**config.mk**
```make
export PLATFORM = asap7
export DESIGN_NAME = wb_arbiter
export DESIGN_NICKNAME = d
export VERILOG_FILES = /design/src/rtl/wb_arbiter.sv
export SDC_FILE = /design/constraint.sdc
export NUM_CORES = 1
export LEC_CHECK = 0
export BUFFER_PORTS_ARGS = -buffer_cell BUFx4_ASAP7_75t_R
export CAP_MARGIN = 30
export CORE_ASPECT_RATIO = 2
export CORE_MARGIN = 1.2
export CORE_UTILIZATION = 57
export CORNER = TC
export CTS_CLUSTER_DIAMETER = 15
export DETAILED_ROUTE_END_ITERATION = 7
export PLACE_DENSITY = 0.83
export SYNTH_ARGS = -nofsm -noshare
export SYNTH_HDL_FRONTEND = slang
export SYNTH_SLANG_ARGS = --single-unit
```
**constraint.sdc**
```tcl
# times in ps, capacitances in fF
create_clock -name brq_clk -period 555 [get_ports brq_clk]
set_clock_uncertainty 10 [all_clocks]
set_input_delay 83.25 -clock brq_clk [delete_from_list [all_inputs] [get_ports brq_clk]]
set_output_delay 83.25 -clock brq_clk [all_outputs]
set_load 2 [all_outputs]
```
**src/rtl/wb_arbiter.sv**
```systemverilog
// Writeback arbiter: three one-entry result buffers (ALU, LSU, MD) merged onto the single
// register file write port, fixed priority with age promotion; 2-cycle capture-to-write latency.
module wb_arbiter #(
  parameter int DataWidth    = 32,
  parameter int AddrRegWidth = 5,
  parameter int MaxWait      = 4
) (
  input  logic                       brq_clk,
  input  logic                       brq_rst,
  input  logic                       alu_valid,
  input  logic [AddrRegWidth-1:0]    alu_rd,
  input  logic [DataWidth-1:0]       alu_data,
  output logic                       alu_ready,
  input  logic                       lsu_valid,
  input  logic [AddrRegWidth-1:0]    lsu_rd,
  input  logic [DataWidth-1:0]       lsu_data,
  output logic                       lsu_ready,
  input  logic                       md_valid,
  input  logic [AddrRegWidth-1:0]    md_rd,
  input  logic [DataWidth-1:0]       md_data,
  output logic                       md_ready,
  output logic                       writeEn,
  output logic [AddrRegWidth-1:0]    writeDataSel,
  output logic [DataWidth-1:0]       writeData,
  output logic [2**AddrRegWidth-1:0] wb_pending
);

  localparam int NSrc = 3;
  localparam int NReg = 2**AddrRegWidth;

  logic [NSrc-1:0]         in_vld;
  logic [AddrRegWidth-1:0] in_rd   [NSrc];
  logic [DataWidth-1:0]    in_data [NSrc];

  logic [NSrc-1:0]         buf_v_q, buf_v_d;
  logic [AddrRegWidth-1:0] buf_rd_q   [NSrc];
  logic [AddrRegWidth-1:0] buf_rd_d   [NSrc];
  logic [DataWidth-1:0]    buf_data_q [NSrc];
  logic [DataWidth-1:0]    buf_data_d [NSrc];
  logic [3:0]              buf_age_q  [NSrc];
  logic [3:0]              buf_age_d  [NSrc];

  logic                    we_q, we_d;
  logic [AddrRegWidth-1:0] sel_q, sel_d;
  logic [DataWidth-1:0]    wdata_q, wdata_d;

  logic [NSrc-1:0]         promoted;
  logic [NSrc-1:0]         grant;
  logic [NSrc-1:0]         rdy;
  logic                    found;
  logic [AddrRegWidth-1:0] gnt_rd;
  logic [DataWidth-1:0]    gnt_data;

  assign in_vld     = {md_valid, lsu_valid, alu_valid};
  assign in_rd[0]   = alu_rd;
  assign in_rd[1]   = lsu_rd;
  assign in_rd[2]   = md_rd;
  assign in_data[0] = alu_data;
  assign in_data[1] = lsu_data;
  assign in_data[2] = md_data;

  // Grant looks only at buffer state, so ready never depends on the valid inputs.
  always_comb begin
    promoted = '0;
    grant    = '0;
    found    = 1'b0;
    gnt_rd   = '0;
    gnt_data = '0;
    for (int i = 0; i < NSrc; i++) begin
      promoted[i] = buf_v_q[i] && (buf_age_q[i] >= 4'(MaxWait));
    end
    for (int i = 0; i < NSrc; i++) begin
      if (!found && ((|promoted) ? promoted[i] : buf_v_q[i])) begin
        grant[i] = 1'b1;
        found    = 1'b1;
      end
    end
    for (int i = 0; i < NSrc; i++) begin
      if (grant[i]) begin
        gnt_rd   = buf_rd_q[i];
        gnt_data = buf_data_q[i];
      end
    end
  end

  assign rdy       = ~buf_v_q | grant;
  assign alu_ready = rdy[0];
  assign lsu_ready = rdy[1];
  assign md_ready  = rdy[2];

  always_comb begin
    for (int i = 0; i < NSrc; i++) begin
      buf_v_d[i]    = buf_v_q[i];
      buf_rd_d[i]   = buf_rd_q[i];
      buf_data_d[i] = buf_data_q[i];
      buf_age_d[i]  = buf_age_q[i];
      if (in_vld[i] && rdy[i]) begin
        buf_v_d[i]    = 1'b1;
        buf_rd_d[i]   = in_rd[i];
        buf_data_d[i] = in_data[i];
        buf_age_d[i]  = '0;
      end else if (grant[i]) begin
        buf_v_d[i]   = 1'b0;
        buf_age_d[i] = '0;
      end else if (buf_v_q[i] && (buf_age_q[i] != 4'hF)) begin
        buf_age_d[i] = buf_age_q[i] + 4'd1;
      end
    end
    // Writes to x0 are consumed here but never reach the register file.
    we_d    = found && (gnt_rd != '0);
    sel_d   = found ? gnt_rd : sel_q;
    wdata_d = found ? gnt_data : wdata_q;
  end

  always_ff @(posedge brq_clk or posedge brq_rst) begin
    if (brq_rst) begin
      buf_v_q <= '0;
      for (int i = 0; i < NSrc; i++) begin
        buf_rd_q[i]   <= '0;
        buf_data_q[i] <= '0;
        buf_age_q[i]  <= '0;
      end
      we_q    <= 1'b0;
      sel_q   <= '0;
      wdata_q <= '0;
    end else begin
      buf_v_q <= buf_v_d;
      for (int i = 0; i < NSrc; i++) begin
        buf_rd_q[i]   <= buf_rd_d[i];
        buf_data_q[i] <= buf_data_d[i];
        buf_age_q[i]  <= buf_age_d[i];
      end
      we_q    <= we_d;
      sel_q   <= sel_d;
      wdata_q <= wdata_d;
    end
  end

  always_comb begin
    wb_pending = '0;
    for (int i = 0; i < NSrc; i++) begin
      if (buf_v_q[i]) wb_pending[buf_rd_q[i]] = 1'b1;
    end
    if (we_q) wb_pending[sel_q] = 1'b1;
    wb_pending[0] = 1'b0;
  end

  assign writeEn      = we_q;
  assign writeDataSel = sel_q;
  assign writeData    = wdata_q;

  logic unused_nreg;
  assign unused_nreg = (NReg == 0);

endmodule

```
==> results of run 1 <==
[kinds of logic (layout without fill, tap and decap cells)]
logic type / after synthesis / in the layout
AOI/OAI and AO/OA: 308 / 308
and+or+nand+nor: 227 / 227
DFF: 164 / 164
buffers and inverters: 114 / 295
xor gates and xnor gates: 3 / 3
other: 2 / 165
[routing by layer]
metal | vias to the layer above | routed length, um | GRT usage
M1 | 3371 | - | -
M2 | 5037 | 857 | 0.218
M3 | 628 | 1700 | 0.284
M4 | 123 | 287 | 0.0357
M5 | 0 | 151 | 0.0452
M6 | 0 | 0 | 0
M7 | - | 0 | 0
[worst reg2reg max path, stage delays in order, from the launching register on]
cell	delay [ps]
DFFASRHQNx1	92
INVx2	37
AND5x1	40
OR3x2	44
OAI21x1	32
BUFx3	73
OA21x2	60
[power breakdown]
part | switching (mW) | internal (mW) | total (mW)
clock | 0.128 | 0.163 | 0.291
sequential | 0.147 | 0.593 | 0.740
combinational | 0.596 | 0.601 | 1.20
[stage by stage]
| stage | hold slack (ps) | area, um^2 |
|---|---|---|
| 2_1_floorplan | 49.0 | 132 |
| 3_3_place_gp | 54.3 | 153 |
| 3_5_place_dp | 55.5 | 153 |
| 4_1_cts | 12.3 | 158 |
| 5_1_grt | 8.75 | 158 |
| 6_report | 13.5 | 158 |
[cells in the mapped netlist]
cell	count	area [um^2]
AND4x1	3	0.306
AO21x1	50	4.37
AO22x1	31	4.07
OR4x1	1	0.102
TIEHIx1	1	0.0437
TIELOx1	1	0.0437
XNOR2x2	1	0.160
OA21x2	145	14.8
NAND2x1	147	12.9
AOI21x1	4	0.467
AO32x1	1	0.117
INVx2	2	0.117
OR2x2	2	0.175
AOI221x1	1	0.204
OA211x2	2	0.233
OA222x2	3	0.525
NOR2x1	3	0.262
AO221x1	31	4.52
AND3x1	54	4.72
AND5x1	1	0.117
NAND2x2	1	0.146
DFFASRHQNx1	164	62.2
AND2x2	5	0.437
OAI22x1	33	4.81
BUFx6f	4	0.583
OR3x2	1	0.102
BUFx2	30	2.19
OR3x1	8	0.700
INVx1	63	2.76
XOR2x2	2	0.321
BUFx3	14	1.22
OAI21x1	7	0.816
NOR3x1	1	0.160
BUFx4f	1	0.117
[layout make-up]
class,instances,area [um^2]
clock buffers,24,4.34
clock inverters,7,0.554
fillers,1148,55.1
inverters,65,2.92
multi-input cells,538,55.5
flip-flops and latches,164,62.2
well taps,152,4.43
tie cells,165,7.22
repair buffers,199,20.5
[final timing paths]
path | start | end | slack, ps | cells past startpoint
setup / recovery | buf_v_q[2] | md_ready | 98 | 5
hold / removal | md_valid | buf_age_q[3] | 13 | 2
setup reg to reg | buf_v_q[2] | buf_data_q[14] | 146 | 6
hold reg to reg | buf_age_q[10] | buf_age_q[10] | 55 | 1
max in group asynchronous | brq_rst | buf_data_q[63] | 350 | 3
min in group asynchronous | brq_rst | writeDataSel[3] | 30 | 2
[state kept, by name, summed over array words and instances, names as in the netlist]
signal and flops:
buf_age_q 12, buf_data_q 96, buf_v_q 3, writeData 32, writeEn 1, buf_rd_q 15, writeDataSel 5
==> flow_summary_export.csv, run 1 <==
group,metric,value,unit
synth,synth.avg_cell_area,0.153,um^2
status,run_status,"finished, final reports clean",
routing,dr.pass1.iters,4,
floorplan,die_w,12.9,um
global_routing,grt_pass1_wl,4510,um
power,p_per_area,14100,mW/mm^2
worst_setup_path,critPathKind,"reg2out",
clock_tree,cts.path.max_buffers,2,
worst_setup_path,critPathLaunchType,"register",
routing,routed_wirelength,3000,um
clock_tree,cts_buffers,17,
global_routing,grt-ovfl-total,0,
routing,ant_nets,0,
routing,first_iter_violations,224,
finish,n_antenna_cell,0,
timing,timing.final.crit_period,457,ps
timing,max_freq,2.19,GHz
finish,final_nets,1266,
finish,drive_gt1_frac,0.341,
floorplan,core,213,um^2
timing,slew_headroom,0.281,
clock_tree,cts_num_sinks,164,
global_routing,grt_max_degree,87,
global_routing,grt_pass1_vias,8642,
clock_tree,cts_resized,0,
finish,stdcell_count,1314,
floorplan,rows,76,
timing,worst_pin_slew,230,ps
worst_setup_path,max_stage_delay,93,ps
worst_setup_path,arrival,364,ps
clock_tree,ctsHoldBuffers,0,
worst_setup_path,path_cells,"INVx2 -> AND5x1 -> NOR3x1 -> NAND2x1 -> BUFx4",
clock_tree,cts_setup_buffers,0,
synth,synth_cell_types,34,
synth,ys_seq_area_frac,0.498,
worst_setup_path,critPathBufInv,2,
routing,drc_errors,0,
worst_setup_path,crit_fanout,10,
timing,setup_violations,0,
hold_path,min_path_type,"in2reg",
power,ir_drop,8510,uV
global_routing,grt_usage,0.121,
synth,synth_comb_area_leader,"compound AO/OA/AOI/OAI gates",
floorplan,num_io_pins,189,
place,hpwlAfterDp,2320,um
synth,synth-xor-area-share,0.00386,
floorplan,start_util,0.586,
flow_run,drv_cap,0,
place,gp_congestion,0.600,
place,dpl.cell_count,1283,
timing,finalCritPeriodShare,0.823,
timing,slew_viol_final,0,
finish,layout_common_cells,"BUFx4, DFFASRHQNx1, TIEHIx1",
worst_setup_path,cp-end-kind,"output port",
power,power_leakage,110,nW
power,power.total,2.23,mW
timing,hold_viol_final,0,
place,numPortBuffers,187,
timing,tns,0,ps
synth,synth_area,125,um^2
synth,synth_fa_ha_area_frac,0,
routing,via_per_inst,6.97,
timing,finalWorstSetupSlack,98.2,ps
synth,yosys_warnings,1,
routing,vias,9159,
finish,final_common_cell,"BUFx4",
synth,synthCells,818,
clock_tree,ctsHtreeMaxLevel,4,
synth,synth-compound-area-share,0.280,
clock_tree,clk_latency,86,ps
clock_tree,cts_root_buf,"BUFx4",
timing,rsz0062_at_grt,"no",
floorplan,die_area,300,um^2
clock_tree,tritoncts,"built",
clock_tree,path_clk_slew,16,ps
synth,synth_seq_cells,164,
worst_setup_path,crit_slowest_cell,"DFFASRHQNx1",
place,post-place-ws,159,ps
worst_setup_path,required,462,ps
finish,final_util,0.741,
worst_setup_path,path_delay_family,"simple AND/OR/NAND/NOR gates",
synth,synth-simple-area-share,0.161,
floorplan,die_h,23.3,um
routing,wl_per_cell,2.28,um
finish,area_delta_synth_final,26.4,%
(Power assumes the default switching activity.)
==> inputs of run 2 (changes only) <==
--- a/config.mk
+++ b/config.mk
@@ -5,6 +5,7 @@
 export SDC_FILE = /design/constraint.sdc
 export NUM_CORES = 1
 export LEC_CHECK = 0
+export ABC_AREA = 1
 export BUFFER_PORTS_ARGS = -buffer_cell BUFx4_ASAP7_75t_R
 export CAP_MARGIN = 30
 export CORE_ASPECT_RATIO = 2
@@ -13,7 +14,7 @@
 export CORNER = TC
 export CTS_CLUSTER_DIAMETER = 15
 export DETAILED_ROUTE_END_ITERATION = 7
-export PLACE_DENSITY = 0.83
+export PLACE_DENSITY = 0.82
 export SYNTH_ARGS = -nofsm -noshare
 export SYNTH_HDL_FRONTEND = slang
 export SYNTH_SLANG_ARGS = --single-unit
==> constraint.sdc (replaced) <==
# times in ps, capacitances in fF
create_clock -name brq_clk -period 430 [get_ports brq_clk]
set_clock_uncertainty 10 [all_clocks]
set_input_delay 64.5 -clock brq_clk [delete_from_list [all_inputs] [get_ports brq_clk]]
set_output_delay 64.5 -clock brq_clk [all_outputs]
set_load 2 [all_outputs]
==> run 2 against run 1 <==
- synthesized cell count rose by 18%
- sequential power grew 27%
- flip-flop and latch count is the same
==> flow_summary_export.csv, run 2 <==
group,metric,value,unit
status,run_status,"finished, final reports clean",
synth,synthTopCellsByCount,"NOR2x1, DFFASRHQNx1, INVx1",
floorplan,num_io_pins,189,
worst_setup_path,path_cells,"INVx1 -> OR3x1 -> NOR2x1 -> OR4x1 -> BUFx4",
power,ir_drop,9220,uV
finish,final_util,0.735,
clock_tree,ctsHtreeMaxLevel,4,
clock_tree,cts_buffers,17,
global_routing,grt-ovfl-total,0,
finish,top_register,"buf_data_q",
worst_setup_path,critPathLaunchType,"register",
clock_tree,cts.path.max_buffers,2,
floorplan,start_util,0.579,
worst_setup_path,max_stage_delay,77,ps
timing,slew_headroom,0.453,
worst_setup_path,critPathKind,"reg2out",
timing,slew_viol_final,0,
worst_setup_path,required,356,ps
synth,ys_async_sr_fraction,1.00,
synth,synth.avg_cell_area,0.136,um^2
finish,final_common_cell,"NOR2x1",
power,p_per_area,19300,mW/mm^2
floorplan,rows,79,
routing,drc_errors,0,
timing,finalCritPeriodShare,0.973,
global_routing,grt_pass1_vias,9462,
place,hpwlAfterDp,2460,um
synth,synth_seq_cells,164,
timing,timing.final.crit_period,418,ps
place,dpl.cell_count,1434,
synth,synth_area,132,um^2
timing,max_freq,2.39,GHz
clock_tree,cts_root_buf,"BUFx8",
routing,first_iter_violations,180,
power,power.total,3.24,mW
finish,final_nets,1414,
finish,stdcell_count,1467,
finish,n_antenna_cell,0,
global_routing,grt_pass1_wl,5000,um
finish,drive_gt1_frac,0.194,
place,post-place-ws,27.6,ps
clock_tree,cts_num_sinks,164,
finish,area_delta_synth_final,26.8,%
timing,setup_violations,0,
routing,m3_wirelength,1780,um
synth,synth_top_area_frac,0.471,
worst_setup_path,crit_fanout,8,
global_routing,grt_max_degree,64,
timing,finalWorstSetupSlack,11.8,ps
synth,ys_seq_area_frac,0.471,
place,gp_congestion,0.570,
timing,hold_viol_final,0,
timing,rsz0062_at_grt,"no",
synth,synth_top_flop_cell,"DFFASRHQNx1",
routing,routed_wirelength,3220,um
routing,dr.pass1.iters,4,
synth,ys_top_cells_by_area,"DFFASRHQNx1, NOR2x1, AO21x1",
global_routing,grt_usage,0.125,
worst_setup_path,arrival,344,ps
floorplan,die_w,13.2,um
timing,holdWs,2.03,ps
routing,wl_m2,919,um
finish,fillers,1174,
floorplan,die_h,23.9,um
flow_run,drv_cap,0,
synth,yosys_warnings,1,
floorplan,core,228,um^2
floorplan,die_area,315,um^2
clock_tree,clk_latency,79,ps
worst_setup_path,crit_slowest_cell,"DFFASRHQNx1",
synth,synth_most_common_cell,"NOR2x1",
finish,layout_common_cells,"NOR2x1, BUFx4, DFFASRHQNx1, TIEHIx1, INVx1",
routing,wl_per_cell,2.19,um
timing,worst_pin_slew,175,ps
timing,tns,0,ps
finish,largest_reg_flops,96,
finish,multi_input_area,58.8,um^2
finish,layout.area.seq,62.2,um^2
clock_tree,path_clk_slew,13,ps
place,numPortBuffers,187,
routing,vias,9823,
routing,wl_m4,343,um
worst_setup_path,cp-end-kind,"output port",
synth,synth_cell_types,29,
power,power_leakage,119,nW
clock_tree,tritoncts,"built",
routing,via_per_inst,6.70,
place,placement.cell_area,160,um^2
finish,final_area,168,um^2
routing,ant_nets,0,
hold_path,min_path_type,"in2async",
synth,yosysTopAreaCell,"DFFASRHQNx1",
synth,synthCells,968,
[run 2: changes by cell type after synthesis, moves of 45 or more]
cell	delta
INVx1	+76
NOR2x1	+207
OA21x2	-144
NAND2x1	-134
AO21x1	+64
AOI21x1	+45
[run 2: power breakdown]
part / switching, mW / leakage (nW) / total [mW] / internal (mW)
logic: 1.05 / 79.1 / 1.78 / 0.731
clock network: 0.186 / 10.8 / 0.512 / 0.326
registers: 0.159 / 28.7 / 0.941 / 0.782
total: 1.40 / 119 / 3.24 / 1.84
[run 2: final cells by class]
type | instances | area share
Clock buffer | 25 | 0.0395
Clock inverter | 5 | 0.00270
Inverter | 140 | 0.0370
Multi-Input combinational cell | 601 | 0.351
Sequential cell | 164 | 0.371
Tap cell | 158 | 0.0275
Tie cell | 165 | 0.0431
Timing Repair Buffer | 209 | 0.128
[run 2: worst paths after layout]
path | start | to | slack (ps) | cells past startpoint
max | buf_rd_q[0] | wb_pending[10] | 12 | 5
min | brq_rst | writeData[10] | 2 | 2
max reg2reg | buf_v_q[0] | buf_data_q[8] | 30 | 10
min reg2reg | buf_age_q[10] | buf_age_q[10] | 51 | 1
max in group asynchronous | brq_rst | writeDataSel[0] | 279 | 3
min in group brq_clk | md_data[6] | buf_data_q[6] | 3 | 3
[run 2: critical path, delay by kind of cell, from the launching register on]
family / cells / cell delay [ps]
buffers and inverters: 2 / 58
DFF: 1 / 77
and+or+nand+nor: 3 / 127
[run 2: routing by layer]
metal | GRT usage | share of wire | vias up
M1 | - | - | 3645
M2 | 0.236 | 0.29 | 5349
M3 | 0.288 | 0.55 | 716
M4 | 0.0362 | 0.11 | 113
M5 | 0.0459 | 0.055 | 0
M6 | 0 | 0 | 0
M7 | 0 | 0 | -
[run 2: what timing repair did]
action	in CTS	in global routing
endpoints found under the setup margin	2	0
resized for setup	1	0
setup buffers	1	0
hold endpoints to repair	0	2
hold buffers	0	2
[run 2: cells by family (layout without fill, tap and decap cells)]
logic type | after synthesis | after routing | share of synthesized area
AND/OR/NAND/NOR | 361 | 361 | 0.248
other | 2 | 165 | 0.000662
XOR/XNOR | 2 | 2 | 0.00243
AO/OA/AOI/OAI | 238 | 238 | 0.194
buffers and inverters | 201 | 379 | 0.0837
flip-flops | 164 | 164 | 0.471
==> inputs of run 3 (changes only) <==
--- a/config.mk
+++ b/config.mk
@@ -5,7 +5,6 @@
 export SDC_FILE = /design/constraint.sdc
 export NUM_CORES = 1
 export LEC_CHECK = 0
-export ABC_AREA = 1
 export BUFFER_PORTS_ARGS = -buffer_cell BUFx4_ASAP7_75t_R
 export CAP_MARGIN = 30
 export CORE_ASPECT_RATIO = 2
@@ -14,7 +13,7 @@
 export CORNER = TC
 export CTS_CLUSTER_DIAMETER = 15
 export DETAILED_ROUTE_END_ITERATION = 7
-export PLACE_DENSITY = 0.82
+export PLACE_DENSITY = 0.83
 export SYNTH_ARGS = -nofsm -noshare
 export SYNTH_HDL_FRONTEND = slang
 export SYNTH_SLANG_ARGS = --single-unit
==> run 3 against run 2 <==
- register-to-register slack better by 11 ps
- design area is 0.15% lower
- total power decreased by 9.4%
- die area fell by 4.8%
- clock power down 22%
==> flow_summary_export.csv, run 3 (synthesized netlist as in run 1, its figures left out) <==
group,metric,value,unit
finish,final_common_cell,"BUFx4",
timing,worst_pin_slew,175,ps
floorplan,num_io_pins,189,
timing,finalCritPeriodShare,0.967,
global_routing,grt_pass1_wl,4790,um
timing,rsz0062_at_grt,"no",
place,dpl.cell_count,1284,
worst_setup_path,path_delay_family,"buffers and inverters",
hold_path,min_path_type,"in2reg",
routing,dr.pass1.iters,4,
global_routing,grt_usage,0.126,
timing,hold_viol_final,0,
clock_tree,cts_buffers,17,
routing,m3_wirelength,1730,um
floorplan,start_util,0.586,
clock_tree,ctsHtreeMaxLevel,4,
routing,wl_per_cell,2.16,um
worst_setup_path,crit_end,"alu_ready",
timing,timing.final.crit_period,416,ps
routing,drc_errors,0,
worst_setup_path,critPathLaunchType,"register",
timing,slew_viol_final,0,
routing,vias,9746,
worst_setup_path,critPathKind,"reg2out",
worst_setup_path,r2r-start,"buf_v_q[1]",
power,power_leakage,120,nW
finish,stdcell_count,1434,
clock_tree,path_clk_slew,15,ps
timing,tns,0,ps
finish,area_delta_synth_final,34.1,%
hold_path,hold_depth,2,
global_routing,grt-ovfl-total,0,
global_routing,grt_max_degree,65,
timing,slew_headroom,0.452,
status,run_status,"finished, final reports clean",
timing,finalWorstSetupSlack,14.2,ps
clock_tree,clk_latency,86,ps
timing,max_freq,2.41,GHz
routing,first_iter_violations,247,
clock_tree,cts.path.max_buffers,2,
worst_setup_path,cp-end-kind,"output port",
place,numPortBuffers,187,
worst_setup_path,r2r_end,"buf_data_q[83]",
routing,wl_m2,898,um
routing,routed_wirelength,3100,um
worst_setup_path,arrival,341,ps
routing,via_per_inst,6.80,
global_routing,grt_pass1_vias,9330,
finish,final_util,0.786,
finish,largest_reg_flops,96,
clock_tree,cts_root_buf,"BUFx4",
floorplan,rows,76,
power,ir_drop,9890,uV
place,hpwlAfterDp,2280,um
worst_setup_path,crit_fanout,9,
place,gp_congestion,0.584,
worst_setup_path,critPathBufInv,3,
clock_tree,cts_num_sinks,164,
floorplan,die_area,300,um^2
finish,top_register,"buf_data_q",
finish,drive_gt1_frac,0.404,
routing,wl_m4,288,um
worst_setup_path,path_cells,"BUFx3 -> AOI21x1 -> OA211x2 -> AND2x2 -> INVx2 -> BUFx4",
clock_tree,tritoncts,"built",
worst_setup_path,reg2regPathDepth,9,
floorplan,die_h,23.3,um
finish,final_nets,1385,
worst_setup_path,max_stage_delay,82,ps
worst_setup_path,required,356,ps
routing,ant_nets,0,
timing,holdWs,7.26,ps
worst_setup_path,crit_slowest_cell,"DFFASRHQNx1",
place,post-place-ws,68.5,ps
finish,n_antenna_cell,0,
finish,layout_common_cells,"BUFx4, DFFASRHQNx1, TIEHIx1",
routing,top_layer_used,"M5",
power,p_per_area,17500,mW/mm^2
worst_setup_path,rrSetupSlack,41,ps
worst_setup_path,cp.depth,6,
worst_setup_path,startpoint,"buf_v_q[1]",
flow_run,drv_cap,0,
floorplan,die_w,12.9,um
floorplan,core,213,um^2
timing,setup_violations,0,
==> run 3: cell count changes in the layout (fill, tap and decap cells not counted), moves of 43 or more <==
cell	previous run	this run
INVx1	137	61
AOI21x1	49	4
NAND2x1	13	147
BUFx2	4	117
NOR2x1	210	3
OA21x2	1	145
OR3x1	51	8
AO21x1	114	49
==> run 3: layout make-up <==
type,count,area [um^2]
clock buffers,27,4.96
clock inverters,5,0.394
tie cells,165,7.22
well taps,152,4.43
fillers,1026,45.5
multi-input cells,538,55.7
flip-flops and latches,164,62.2
inverters,65,2.93
repair buffers,318,29.5
==> run 3: how the worst min path moves through the flow <==
stage                     slack (ps)           from              to
after floorplan                   49  buf_age_q[10]   buf_age_q[10]
after global placement            54  buf_age_q[10]   buf_age_q[10]
after detailed placement          54  buf_age_q[10]   buf_age_q[10]
after CTS                          2        brq_rst  buf_data_q[95]
after global routing               1      alu_valid      buf_v_q[0]
final                              7      alu_valid      buf_v_q[0]
==> run 3: what timing repair did <==
| item | CTS | global route |
|---|---|---|
| hold endpoints to repair | 114 | 5 |
| setup buffers | 1 | 3 |
| pin swaps | 0 | 0 |
| setup endpoints to repair | 4 | 1 |
| gates resized for setup | 1 | 1 |
| hold buffers | 113 | 1 |
==> run 3: metrics by stage <==
step                      instance area, um^2  power (mW)
after floorplan                           132        2.17
after global placement                    153        2.48
after detailed placement                  153        2.49
after CTS                                 167        2.92
after global routing                      167        3.02
final                                     167        2.93
==> run 3: power breakdown <==
group / switching [mW] / total (mW) / internal [mW]
clock: 0.163 / 0.401 / 0.238
sequential: 0.187 / 0.953 / 0.765
combinational: 0.781 / 1.58 / 0.798
total: 1.13 / 2.93 / 1.80
==> run 3: worst register-to-register path, stage delays in order, from the launching register on <==
cell,delay (ps)
DFFASRHQNx1,81
BUFx3,32
AOI21x1,13
OA211x2,40
AND2x2,27
INVx2,23
NAND2x2,17
BUFx6f,30
NAND2x1,71
OA21x2,26
==> run 3: routing by layer <==
metal / track usage / up-vias
M1: - / 3609
M2: 0.227 / 5328
M3: 0.294 / 677
M4: 0.0378 / 132
M5: 0.0533 / 0
M6: 0 / 0
M7: 0 / -
